**src/rtl/tmr_fault_monitor.sv**
```systemverilog
// rtl/tmr_fault_monitor.sv - per-copy TMR health monitor; optional event log under TMR_FAULT_LOG_EN
// Blames the single disagreeing copy each cycle and tracks OK/SUSPECT/FAILED health per copy.
module tmr_fault_monitor #(
   parameter int WIDTH    = 27,
   parameter int FAIL_TH  = 8,
   parameter int CLEAN_TH = 16
) (
   input  logic             clk,
   input  logic             rst,
   input  logic             en,
   input  logic             clear,
   input  logic [WIDTH-1:0] data_A,
   input  logic [WIDTH-1:0] data_B,
   input  logic [WIDTH-1:0] data_C,
   output logic [5:0]       copy_state,
   output logic [2:0]       copy_rst_req,
   output logic             fault_any,
   output logic             multi_err,
   output logic             dual_fail
`ifdef TMR_FAULT_LOG_EN
   ,
   output logic             log_valid,
   output logic [17:0]      log_data,
   output logic             log_ovf,
   input  logic             log_pop
`endif
);

   localparam logic [1:0] ST_OK      = 2'b00;
   localparam logic [1:0] ST_SUSPECT = 2'b01;
   localparam logic [1:0] ST_FAILED  = 2'b10;
   localparam logic [7:0] FAIL_TH_C  = 8'(FAIL_TH);
   localparam logic [7:0] CLEAN_TH_C = 8'(CLEAN_TH);

   logic [2:0][1:0] state_q, state_d;
   logic [2:0][7:0] err_cnt_q, err_cnt_d;
   logic [2:0][7:0] clean_cnt_q, clean_cnt_d;
   logic [2:0]      rst_req_q, rst_req_d;
   logic            fault_any_q, fault_any_d;
   logic            multi_err_q, multi_err_d;
   logic            dual_fail_q, dual_fail_d;

   logic            eq_ab, eq_bc, eq_ac, all_eq, triple;
   logic [2:0]      disagree, enter_suspect, enter_failed, is_failed;
   logic [7:0]      err_inc, clean_inc;

   function automatic logic [7:0] sat_inc(input logic [7:0] v);
      return (v == 8'hFF) ? v : v + 8'd1;
   endfunction

   assign eq_ab    = (data_A == data_B);
   assign eq_bc    = (data_B == data_C);
   assign eq_ac    = (data_A == data_C);
   assign all_eq   = eq_ab & eq_bc;
   assign triple   = ~eq_ab & ~eq_bc & ~eq_ac;
   assign disagree = {eq_ab & ~eq_bc, eq_ac & ~eq_ab, eq_bc & ~eq_ab};

   always_ff @(posedge clk) begin
      if (rst) begin
         state_q     <= '0;
         err_cnt_q   <= '0;
         clean_cnt_q <= '0;
         rst_req_q   <= '0;
         fault_any_q <= 1'b0;
         multi_err_q <= 1'b0;
         dual_fail_q <= 1'b0;
      end else begin
         state_q     <= state_d;
         err_cnt_q   <= err_cnt_d;
         clean_cnt_q <= clean_cnt_d;
         rst_req_q   <= rst_req_d;
         fault_any_q <= fault_any_d;
         multi_err_q <= multi_err_d;
         dual_fail_q <= dual_fail_d;
      end
   end

   always_comb begin
      state_d       = state_q;
      err_cnt_d     = err_cnt_q;
      clean_cnt_d   = clean_cnt_q;
      multi_err_d   = multi_err_q;
      dual_fail_d   = dual_fail_q;
      enter_suspect = '0;
      enter_failed  = '0;
      err_inc       = '0;
      clean_inc     = '0;
      if (clear) begin
         state_d     = '0;
         err_cnt_d   = '0;
         clean_cnt_d = '0;
         multi_err_d = 1'b0;
         dual_fail_d = 1'b0;
      end else if (en) begin
         for (int i = 0; i < 3; i++) begin
            err_inc   = sat_inc(err_cnt_q[i]);
            clean_inc = sat_inc(clean_cnt_q[i]);
            case (state_q[i])
               ST_OK: begin
                  if (disagree[i]) begin
                     state_d[i]       = ST_SUSPECT;
                     err_cnt_d[i]     = 8'd1;
                     clean_cnt_d[i]   = 8'd0;
                     enter_suspect[i] = 1'b1;
                  end
               end
               ST_SUSPECT: begin
                  if (disagree[i]) begin
                     err_cnt_d[i]   = err_inc;
                     clean_cnt_d[i] = 8'd0;
                     if (err_inc >= FAIL_TH_C) begin
                        state_d[i]      = ST_FAILED;
                        enter_failed[i] = 1'b1;
                     end
                  end else if (all_eq) begin
                     clean_cnt_d[i] = clean_inc;
                     if (clean_inc == CLEAN_TH_C) begin
                        state_d[i]     = ST_OK;
                        err_cnt_d[i]   = 8'd0;
                        clean_cnt_d[i] = 8'd0;
                     end
                  end
               end
               default: ;
            endcase
         end
         if (triple) begin
            multi_err_d = 1'b1;
         end
      end
      for (int i = 0; i < 3; i++) begin
         is_failed[i] = (state_d[i] == ST_FAILED);
      end
      // FAILED is sticky, so two failed copies after an entry means a second failure
      if ((|enter_failed) &&
          ((is_failed[0] & is_failed[1]) | (is_failed[0] & is_failed[2]) | (is_failed[1] & is_failed[2]))) begin
         dual_fail_d = 1'b1;
      end
      rst_req_d   = enter_failed;
      fault_any_d = |state_d;
   end

`ifdef TMR_FAULT_LOG_EN
   logic [15:0]      ts_q, ts_d;
   logic [3:0][17:0] log_mem_q, log_mem_d;
   logic [1:0]       wr_ptr_q, wr_ptr_d, rd_ptr_q, rd_ptr_d;
   logic [2:0]       log_cnt_q, log_cnt_d;
   logic             log_ovf_q, log_ovf_d;
   logic             tri_run_q, tri_run_d;
   logic [3:0]       events;
   logic [1:0]       ev_id;
   logic             push, pop;

   always_ff @(posedge clk) begin
      if (rst) begin
         ts_q      <= '0;
         log_mem_q <= '0;
         wr_ptr_q  <= '0;
         rd_ptr_q  <= '0;
         log_cnt_q <= '0;
         log_ovf_q <= 1'b0;
         tri_run_q <= 1'b0;
      end else begin
         ts_q      <= ts_d;
         log_mem_q <= log_mem_d;
         wr_ptr_q  <= wr_ptr_d;
         rd_ptr_q  <= rd_ptr_d;
         log_cnt_q <= log_cnt_d;
         log_ovf_q <= log_ovf_d;
         tri_run_q <= tri_run_d;
      end
   end

   always_comb begin
      ts_d      = ts_q + 16'd1;
      log_mem_d = log_mem_q;
      wr_ptr_d  = wr_ptr_q;
      rd_ptr_d  = rd_ptr_q;
      log_cnt_d = log_cnt_q;
      log_ovf_d = log_ovf_q;
      tri_run_d = tri_run_q;
      events    = '0;
      ev_id     = '0;
      push      = 1'b0;
      pop       = 1'b0;
      if (clear) begin
         wr_ptr_d  = '0;
         rd_ptr_d  = '0;
         log_cnt_d = '0;
         log_ovf_d = 1'b0;
         tri_run_d = 1'b0;
      end else begin
         if (en) begin
            tri_run_d = triple;
            events    = {enter_suspect | enter_failed, triple & ~tri_run_q};
         end
         if (events[0])      ev_id = 2'd0;
         else if (events[1]) ev_id = 2'd1;
         else if (events[2]) ev_id = 2'd2;
         else                ev_id = 2'd3;
         pop  = log_pop & (log_cnt_q != 3'd0);
         // a same-cycle pop frees the slot, so a full FIFO can still accept
         push = (|events) & ((log_cnt_q != 3'd4) | pop);
         if (((|events) & ~push) | ((events & (events - 4'd1)) != 4'd0)) begin
            log_ovf_d = 1'b1;
         end
         if (push) begin
            log_mem_d[wr_ptr_q] = {ts_q, ev_id};
            wr_ptr_d            = wr_ptr_q + 2'd1;
         end
         if (pop) begin
            rd_ptr_d = rd_ptr_q + 2'd1;
         end
         log_cnt_d = log_cnt_q + {2'b00, push} - {2'b00, pop};
      end
   end
`endif

   always_comb begin
      copy_state   = state_q;
      copy_rst_req = rst_req_q;
      fault_any    = fault_any_q;
      multi_err    = multi_err_q;
      dual_fail    = dual_fail_q;
`ifdef TMR_FAULT_LOG_EN
      log_valid    = (log_cnt_q != 3'd0);
      log_data     = log_mem_q[rd_ptr_q];
      log_ovf      = log_ovf_q;
`endif
   end

endmodule

```
**config.mk**
```make
export PLATFORM = ihp-sg13g2
export DESIGN_NAME = tmr_fault_monitor
export DESIGN_NICKNAME = d
export VERILOG_FILES = /design/src/rtl/tmr_fault_monitor.sv
export SDC_FILE = /design/constraint.sdc
export NUM_CORES = 1
export LEC_CHECK = 0
export BUFFER_PORTS_ARGS = -buffer_cell sg13g2_buf_2
export CAP_MARGIN = 10
export CORE_MARGIN = 20
export CORE_UTILIZATION = 50
export CTS_CLUSTER_DIAMETER = 100
export CTS_CLUSTER_SIZE = 5
export DETAILED_ROUTE_END_ITERATION = 7
export PLACE_DENSITY = 0.73
export SYNTH_ARGS = -nofsm -noshare
export SYNTH_HDL_FRONTEND = slang
export SYNTH_SLANG_ARGS = --single-unit
```
**constraint.sdc**
```tcl
create_clock -name clk -period 2.15 [get_ports clk]
set_input_delay 0.43 -clock clk [delete_from_list [all_inputs] [get_ports clk]]
set_output_delay 0.43 -clock clk [all_outputs]
set_load 0.02 [all_outputs]
```
==> results of run 1 <==
[logic make-up (layout without fill, tap and decap cells)]
| logic type | Yosys count | count (layout) | share of synthesized area (%) |
|---|---|---|---|
| compound gates | 104 | 104 | 13.11 |
| xor+xnor | 81 | 81 | 15.03 |
| buf+inv | 48 | 167 | 4.292 |
| flops | 60 | 60 | 37.59 |
| mux | 4 | 4 | 0.9513 |
| other cells | 1 | 60 | 0.09281 |
| simple gates | 243 | 243 | 28.93 |
[final timing paths]
kind / to
worst max-delay path: err_cnt_q[12]
worst min-delay path: copy_state[4]
worst max register to register: dual_fail
worst min register to register: err_cnt_q[10]
[metrics by stage]
stage	instances	util [%]	setup WS [ns]
finish	719	63.08	0.4004
global route	719	63.08	0.2414
CTS	719	63.08	0.3859
detailed placement	698	60.34	0.03632
global placement	698	60.34	0.09593
floorplan	600	-	0.2574
[placed cells by master, fill, tap and decap left out, types with 16 or more instances in the layout]
cell,synthesis,layout
dfrbpq_1,60,60
inv_1,22,26
a21oi_1,65,65
nand2_1,42,42
buf_1,20,27
xnor2_1,38,38
tiehi,1,60
nand3_1,32,32
xor2_1,43,43
buf_2,3,97
and2_1,30,30
nor2_1,22,22
buf_8,0,16
nand4_1,19,19
o21ai_1,20,20
nor3_1,37,37
[cell type report]
type / instances / area [µm²]
clock buffer: 17 / 391.9
clock inverter: 4 / 21.77
fill: 847 / 5574
inverter: 22 / 119.8
multi-input combinational: 432 / 4538
sequential: 60 / 2939
tie: 60 / 435.5
timing repair buffer: 124 / 1076
[layer usage]
metal   GRT usage (%)  part of all wire (%)  up-vias
Metal5              0                     0        -
Metal4         0.3208                   3.4        0
Metal3          13.13                    41      127
Metal2          22.49                    55     1867
Metal1              -                     -     2233
[power groups by stage]
stage / Combinational [mW] / Sequential [mW] / Clock, mW
floorplan: 0.0992 / 1.53 / 0
global placement: 0.193 / 1.53 / 0
detailed placement: 0.196 / 1.53 / 0
CTS: 0.197 / 1.51 / 0.908
global route: 0.218 / 1.51 / 0.961
finish: 0.199 / 1.51 / 0.888
[sequential cells by signal, summed over array words and instances, names as in the netlist]
| signal | flops |
|---|---|
| fault_any | 1 |
| copy_rst_req | 3 |
| err_cnt_q | 24 |
| copy_state | 6 |
| multi_err | 1 |
| dual_fail | 1 |
| clean_cnt_q | 24 |
==> run_results.csv, run 1 <==
group,metric,value,unit
logic_synthesis,synthDistinctLibCells,34,
logic_synthesis,synth.most_common_cell,"a21oi_1",
worst_setup_path,critical_path_cell_count,12,
worst_setup_path,r2r_setup_slack,0.67,ns
min_path,min_path_type,"in2reg",
drt,vias,4227,
clock_tree,insertion_delay,0.33,ns
drt,wl_metal2,9.228,mm
drt,avgViaCountPerCell,5.879,
logic_synthesis,yosys_most_used_dff,"dfrbpq_1",
timing,drv_fanout,1,
power_and_ir_drop,p_int,2.173,mW
timing,final.period_utilization,81.38,%
global_route,grt_first_pass_wirelength,26.78,mm
global_route,grt_pass1_vias,4312,
drt,drc,0,
drt,dr.pass1.iters,5,
final_layout,n_antenna_cell,0,
logic_synthesis,synth_seq_cells,60,
min_path,hold_depth,2,
worst_setup_path,critPathSlowestCell,"nor4_1",
power_and_ir_drop,clkPwrFrac,34.2,%
placed_design,dpl_cell_area,9108,µm²
die,nWellTaps,0,
global_route,grt_max_degree,17,
power_and_ir_drop,p_seq_share,58.2,%
die,pin_count,97,
power_and_ir_drop,peakVddDrop,4802,µV
drt,post_drt_wl_per_cell,23.18,µm
logic_synthesis,synth-seq-area-share,37.59,%
min_path,hold_start,"rst",
worst_setup_path,reg2regPathDepth,8,
placed_design,io_buffer_count,96,
die,coreArea,15100,µm²
die,initial_utilization,51.80,%
clock_tree,hold_buffers,0,
final_layout,num-nets-final,802,
worst_setup_path,critical_path.cell_chain,"buf_2, xor2_1, nor4_1, nand4_1, nor4_2, buf_2, buf_1, a21oi_2, a21oi_2, buf_1, a21oi_1, nor3_1",
drt,ant_nets,0,
timing,setup_viol,0,
placed_design,finalWeightedCongestion,0.6267,
worst_setup_path,crit_path_end_kind,"flop",
placed_design,dp_hpwl,13.79,mm
status,violations,"fanout limit",
power_and_ir_drop,p_leak,385.4,nW
final_layout,design_area,9522,µm²
drt,totalWireLength,16.67,mm
global_route,antenna_found_initial,0,
worst_setup_path,cp_top_family,"simple AND/OR/NAND/NOR gates",
timing,rsz0062_at_grt,"no",
timing,hold_viol,0,
timing,fin_tns_setup,0,ns
logic_synthesis,synth_top_cell_area_share,37.59,%
timing,maxSlewViolCount,0,
flow_run,maxCapViolations,0,
drt,metal4_length,562,µm
global_route,grt_overflow,0,
timing,slew_headroom,85.42,%
status,status,"finished, violations left",
power_and_ir_drop,netSwitchingPower,425.1,µW
power_and_ir_drop,power_density,272.9,nW/µm²
clock_tree,clk_pin_slew,0.03,ns
die,die_area,27240,µm²
worst_setup_path,critPathLaunch,"data_C[26]",
clock_tree,cts_tree,"done",
timing,whs,0.2600,ns
logic_synthesis,synth.cell_area,7820,µm²
power_and_ir_drop,power,2.598,mW
clock_tree,cts_buffer_depth,2,
die,num_rows,32,
final_layout,syn_to_final_growth,21.76,%
final_layout,layout-drive-gt1-share,16.97,%
logic_synthesis,netlist_top_cells_area,"dfrbpq_1, xor2_1, a21oi_1",
timing,tightest_slew,0.3656,ns
timing,fmax,571.6,MHz
worst_setup_path,worstPathArrival,1.94,ns
logic_synthesis,yosysTopAreaCell,"dfrbpq_1",
clock_tree,numCtsBuffers,17,
global_route,grtUsageTotal,8.709,%
clock_tree,htree_levels,4,
logic_synthesis,yosys_warnings,1,
timing,min_period,1.750,ns
clock_tree,post-cts-setup-buffers,0,
clock_tree,postCtsResizedCells,0,
logic_synthesis,synthCells,541,
worst_setup_path,critical_path_buf_inv_count,4,
worst_setup_path,r2r-start,"err_cnt_q[23]",
worst_setup_path,startpoint_type,"input pin",
clock_tree,cts-root-buf,"buf_4",
worst_setup_path,critPathKind,"in2reg",
logic_synthesis,syn_avg_cell_area,14.45,µm²
timing,finClkSkew,0.005260,ns
worst_setup_path,path_max_fanout,8,
drt,wl_metal3,6.878,mm
worst_setup_path,max_stage_delay,0.21,ns
die,die_width,165.1,µm
logic_synthesis,netlist_top_cells_count,"a21oi_1, dfrbpq_1, xor2_1",
power_and_ir_drop,swShare,16.36,%
worst_setup_path,required,2.34,ns
drt,drtIter0Drc,258,
clock_tree,cts.sinks,60,
die,die_h,165.1,µm
power_and_ir_drop,p_comb_share,7.7,%
(Power assumes the default switching activity.)
==> inputs of run 2 (changes only) <==
ABC_AREA = 1   (was not set)
PLACE_DENSITY = 0.74   (was 0.73)
clock period = 1.6 ns   (was 2.15 ns; I/O delays follow)
==> run_results.csv, run 2 <==
group,metric,value,unit
power_and_ir_drop,p_leak,403.2,nW
min_path,min_to,"copy_state[4]",
timing,maxSlewViolCount,0,
final_layout,n_antenna_cell,0,
die,num_rows,35,
logic_synthesis,yosysTopAreaCell,"dfrbpq_1",
clock_tree,hold_buffers,0,
logic_synthesis,synth_seq_cells,60,
logic_synthesis,netlist_top_cells_area,"dfrbpq_1, nand2_1, xnor2_1",
timing,tightest_slew,0.2143,ns
power_and_ir_drop,power_density,298.5,nW/µm²
logic_synthesis,synth_top_cell_area_share,32.06,%
power_and_ir_drop,peakVddDrop,15320,µV
drt,ant_nets,0,
die,coreArea,17840,µm²
logic_synthesis,synthCells,780,
timing,hold_viol,0,
placed_design,io_buffer_count,96,
logic_synthesis,netlist_top_cells_count,"nand2_1, nor2_1, inv_1",
worst_setup_path,critical_path.cell_chain,"nand3_1, nor2_2, nand3_1, buf_1, and2_1, nand2_1, nor2_2, nand2b_2, nand2_2, o21ai_1, buf_8, nor3_2",
worst_setup_path,r2r-start,"clean_cnt_q[2]",
placed_design,finalWeightedCongestion,0.5672,
timing,drv_fanout,1,
placed_design,dp_hpwl,16.29,mm
final_layout,layout_commonest_cell,"buf_1",
min_path,hold_depth,2,
min_path,min_path_type,"in2reg",
flow_run,maxCapViolations,0,
drt,drc,0,
final_layout,layout-drive-gt1-share,17.10,%
drt,vias,5326,
logic_synthesis,synth-seq-area-share,32.06,%
worst_setup_path,r2r_setup_slack,0.1,ns
final_layout,design_area,12190,µm²
die,die_h,175.4,µm
status,violations,"fanout limit",
worst_setup_path,worstPathArrival,1.70,ns
drt,totalWireLength,19.45,mm
die,pin_count,97,
min_path,hold_start,"rst",
drt,avgViaCountPerCell,4.820,
final_layout,final_util,68.30,%
status,status,"finished, violations left",
clock_tree,htree_levels,4,
logic_synthesis,yosys_warnings,1,
die,die_width,175.4,µm
global_route,grt_overflow,0,
final_layout,syn_to_final_growth,32.93,%
timing,finClkSkew,0.006541,ns
timing,fin_tns_setup,0,ns
timing,min_period,1.502,ns
die,initial_utilization,51.38,%
logic_synthesis,yosys_most_used_dff,"dfrbpq_1",
worst_setup_path,path_max_fanout,7,
final_layout,num-nets-final,1188,
worst_setup_path,max_stage_delay,0.19,ns
clock_tree,cts-root-buf,"buf_4",
worst_setup_path,startpoint_type,"flop",
timing,final.period_utilization,93.89,%
worst_setup_path,critPathKind,"reg2reg",
clock_tree,cts_tree,"done",
logic_synthesis,synth.cell_area,9168,µm²
worst_setup_path,required,1.80,ns
clock_tree,insertion_delay,0.33,ns
timing,whs,0.1703,ns
global_route,grt_max_degree,17,
clock_tree,numCtsBuffers,17,
timing,setup_viol,0,
drt,drtIter0Drc,235,
logic_synthesis,syn_avg_cell_area,11.75,µm²
global_route,grt_first_pass_wirelength,31.44,mm
global_route,grtUsageTotal,8.775,%
logic_synthesis,synth.most_common_cell,"nand2_1",
worst_setup_path,reg2regPathDepth,12,
die,die_area,30770,µm²
worst_setup_path,critPathSlowestCell,"dfrbpq_2",
drt,post_drt_wl_per_cell,17.60,µm
worst_setup_path,crit_path_end_kind,"flop",
global_route,grt_pass1_vias,5375,
final_layout,layout_common_cells,"buf_1, nand2_1, nor2_1, inv_1, buf_2",
power_and_ir_drop,power,3.638,mW
drt,dr.pass1.iters,4,
clock_tree,cts.sinks,60,
timing,fmax,665.7,MHz
global_route,antenna_found_initial,0,
clock_tree,cts_buffer_depth,2,
logic_synthesis,synthDistinctLibCells,28,
timing,slew_headroom,91.45,%
die,nWellTaps,0,
worst_setup_path,r2r_end,"err_cnt_q[6]",
placed_design,dpl_cell_area,11530,µm²
clock_tree,clk_pin_slew,0.03,ns
[run 2: cells by family (layout without fill, tap and decap cells)]
kind of cell	Yosys count	count (layout)	synth area share [%]
other cells	1	60	0.07916
flops	60	60	32.06
simple gates	397	397	34.30
xor+xnor	91	91	14.41
buf+inv	121	387	8.055
compound gates	110	110	11.10
[run 2: worst max-delay path by stage]
stage	end	from
3_3_place_gp	dual_fail	data_B[17]
6_report	err_cnt_q[6]	clean_cnt_q[2]
5_1_grt	err_cnt_q[6]	clean_cnt_q[2]
2_1_floorplan	err_cnt_q[6]	data_C[20]
4_1_cts	fault_any	err_cnt_q[16]
3_5_place_dp	dual_fail	data_A[26]
[run 2: layer usage]
layer | track usage (%) | wire length [µm] | up-vias | share of wire [%]
Metal1 | - | - | 3051 | -
Metal4 | 0.1178 | 488 | 0 | 2.5
Metal3 | 13.84 | 8399 | 77 | 43
Metal2 | 22.12 | 10560 | 2198 | 54
Metal5 | 0 | 0 | - | 0
[run 2: where the power goes]
part	total (mW)	switching, mW	internal [mW]
logic	0.404	0.211	0.193
registers	2.03	0.000324	2.03
clock network	1.20	0.443	0.759
[run 2: stage by stage]
stage	setup WS [ns]	std cells
finish	0.09783	1105
global placement	-0.2398	1071
detailed placement	-0.2764	1071
CTS	0.02284	1092
floorplan	-0.04798	839
global route	-0.02986	1105
[run 2: what timing repair did]
| item | 4_1_cts | 5_1_grt |
|---|---|---|
| endpoints found under the setup margin | 0 | 34 |
| setup buffers | 0 | 13 |
| resized for setup | 0 | 38 |
| hold endpoints to repair | 0 | 0 |
[run 2: worst max-delay path, delay by kind of cell, from the launching register on]
kind | cells | cell delay (ns)
AO/OA/AOI/OAI | 1 | 0.09
flip-flops | 1 | 0.19
AND/OR/NAND/NOR | 9 | 0.85
buffers and inverters | 2 | 0.23
[run 2: layout make-up]
type	count	area, µm²
Timing Repair Buffer	255	2146
Multi-Input combinational cell	598	5601
Inverter	111	642.3
Fill cell	982	5657
Clock buffer	17	391.9
Tie cell	60	435.5
Clock inverter	4	21.77
Sequential cell	60	2948
==> inputs of run 3 (changes only) <==
CAP_MARGIN = 20   (was 10)
GPL_TIMING_DRIVEN = 0   (was not set)
SLEW_MARGIN = 10   (was not set)
==> run_results.csv, run 3 (same netlist as run 2, synthesis figures left out) <==
group,metric,value,unit
final_layout,syn_to_final_growth,27.33,%
power_and_ir_drop,swShare,17.97,%
drt,drc,0,
worst_setup_path,crit_end,"err_cnt_q[6]",
status,violations,"fanout limit",
worst_setup_path,required,1.80,ns
placed_design,io_buffer_count,95,
worst_setup_path,r2r-start,"err_cnt_q[8]",
worst_setup_path,worstPathArrival,1.78,ns
worst_setup_path,r2r_end,"dual_fail",
drt,vias,5184,
worst_setup_path,startpoint_type,"input pin",
final_layout,num-nets-final,1096,
final_layout,n_antenna_cell,0,
drt,post_drt_wl_per_cell,19.44,µm
worst_setup_path,path_max_fanout,6,
placed_design,dp_hpwl,15.53,mm
placed_design,finalWeightedCongestion,0.5666,
clock_tree,cts_buffer_depth,2,
drt,wl_metal2,10.72,mm
global_route,grt_first_pass_wirelength,30.00,mm
drt,wl_metal3,8.391,mm
drt,dr.pass1.iters,4,
die,num_rows,35,
power_and_ir_drop,p_comb_share,10.4,%
power_and_ir_drop,clkPwrFrac,33.4,%
die,die_area,30770,µm²
clock_tree,cts-root-buf,"buf_4",
final_layout,final_util,65.42,%
clock_tree,clk_pin_slew,0.03,ns
drt,drtIter0Drc,225,
clock_tree,htree_levels,4,
drt,ant_nets,0,
global_route,grt_overflow,0,
clock_tree,cts_tree,"done",
final_layout,instances_no_fill,1013,
die,die_width,175.4,µm
worst_setup_path,r2r_setup_slack,0.12,ns
clock_tree,cts.sinks,60,
worst_setup_path,critPathLaunch,"data_B[19]",
min_path,min_path_type,"in2reg",
timing,hold_viol,0,
worst_setup_path,reg2regPathDepth,14,
timing,maxSlewViolCount,0,
clock_tree,numCtsBuffers,17,
drt,avgViaCountPerCell,5.117,
status,status,"finished, violations left",
drt,totalWireLength,19.69,mm
timing,slew_headroom,89.95,%
power_and_ir_drop,netSwitchingPower,649.4,µW
final_layout,layout-drive-gt1-share,19.74,%
power_and_ir_drop,p_int,2.963,mW
timing,tightest_slew,0.2521,ns
drt,metal4_length,581,µm
placed_design,dp.cells,944,
timing,min_period,1.582,ns
timing,fmax,632.1,MHz
timing,rsz0062_at_grt,"yes",
clock_tree,insertion_delay,0.33,ns
global_route,grt_pass1_vias,4920,
global_route,grtUsageTotal,8.535,%
worst_setup_path,crit_path_end_kind,"flop",
timing,final.period_utilization,98.87,%
power_and_ir_drop,p_seq_share,56.2,%
power_and_ir_drop,p_leak,434.7,nW
global_route,antenna_found_initial,0,
die,nWellTaps,0,
die,pin_count,97,
power_and_ir_drop,power,3.613,mW
worst_setup_path,critPathKind,"in2reg",
power_and_ir_drop,power_density,309.5,nW/µm²
die,initial_utilization,51.38,%
flow_run,maxCapViolations,0,
power_and_ir_drop,peakVddDrop,8007,µV
die,coreArea,17840,µm²
timing,fin_tns_setup,0,ns
timing,drv_fanout,1,
timing,setup_viol,0,
die,die_h,175.4,µm
final_layout,layout_common_cells,"nand2_1, nor2_1, inv_1, buf_2, xnor2_1",
timing,finClkSkew,0.004295,ns
final_layout,layout_commonest_cell,"nand2_1",
global_route,grt_max_degree,17,
## run 3: layout make-up
type                            count  area [µm²]
Timing Repair Buffer              154        1479
Tie cell                           60       435.5
Sequential cell                    60        2950
Clock inverter                      4       21.77
Clock buffer                       17       391.9
Multi-Input combinational cell    598        5655
Buffer                              9       88.91
Inverter                          111       651.4
Fill cell                        1002        6171
## run 3: worst min-delay path by stage
stage,startpoint,endpoint,cells past startpoint
after global placement,multi_err,multi_err,2
after floorplan,err_cnt_q[23],err_cnt_q[23],2
after detailed placement,multi_err,multi_err,2
final,rst,copy_state[4],3
after CTS,rst,copy_state[4],3
after global routing,rst,copy_state[4],3
## run 3: metrics by stage
stage	hold WS, ns	worst slack, ns	instance area (µm²)
CTS	0.2171	-0.02066	11060
finish	0.2322	0.01804	11670
floorplan	0.2744	-0.04798	9596
global route	0.2254	-0.07518	11670
global placement	0.2851	-0.4914	10460
detailed placement	0.2904	-0.6943	10530
## run 3: layer usage
metal   GRT usage (%)  vias up  part of all wire, %
Metal3          13.45       90                   43
Metal1              -     2872                    -
Metal4         0.1178        0                  3.0
Metal5              0        -                    0
Metal2          21.53     2222                   54
## run 3: power by group through the flow
| stage | combinational, mW | clock, mW | sequential [mW] |
|---|---|---|---|
| floorplan | 0.201 | 0 | 2.05 |
| global placement | 0.346 | 0 | 2.05 |
| detailed placement | 0.352 | 0 | 2.05 |
| CTS | 0.355 | 1.24 | 2.03 |
| global route | 0.417 | 1.31 | 2.03 |
| finish | 0.375 | 1.21 | 2.03 |
## run 3: critical path, cell delays in order
cell	delay, ns
buf_16	0.06
xnor2_1	0.10
nand2_1	0.09
nor2_2	0.11
inv_1	0.05
nor2_1	0.06
nand2_1	0.07
nor2_2	0.08
nand3_1	0.12
nand2_2	0.06
nand2_2	0.06
buf_8	0.09
buf_16	0.07
inv_8	0.02
nand2_2	0.06
buf_8	0.09
inv_8	0.03
buf_1	0.07
a21oi_1	0.08
nor3_2	0.09
## run 3: what timing repair did
item,CTS,global route
endpoints found under the setup margin,29,34
setup buffers,9,40
pin swaps,8,40
hold buffers,0,0
gates resized for setup,13,59
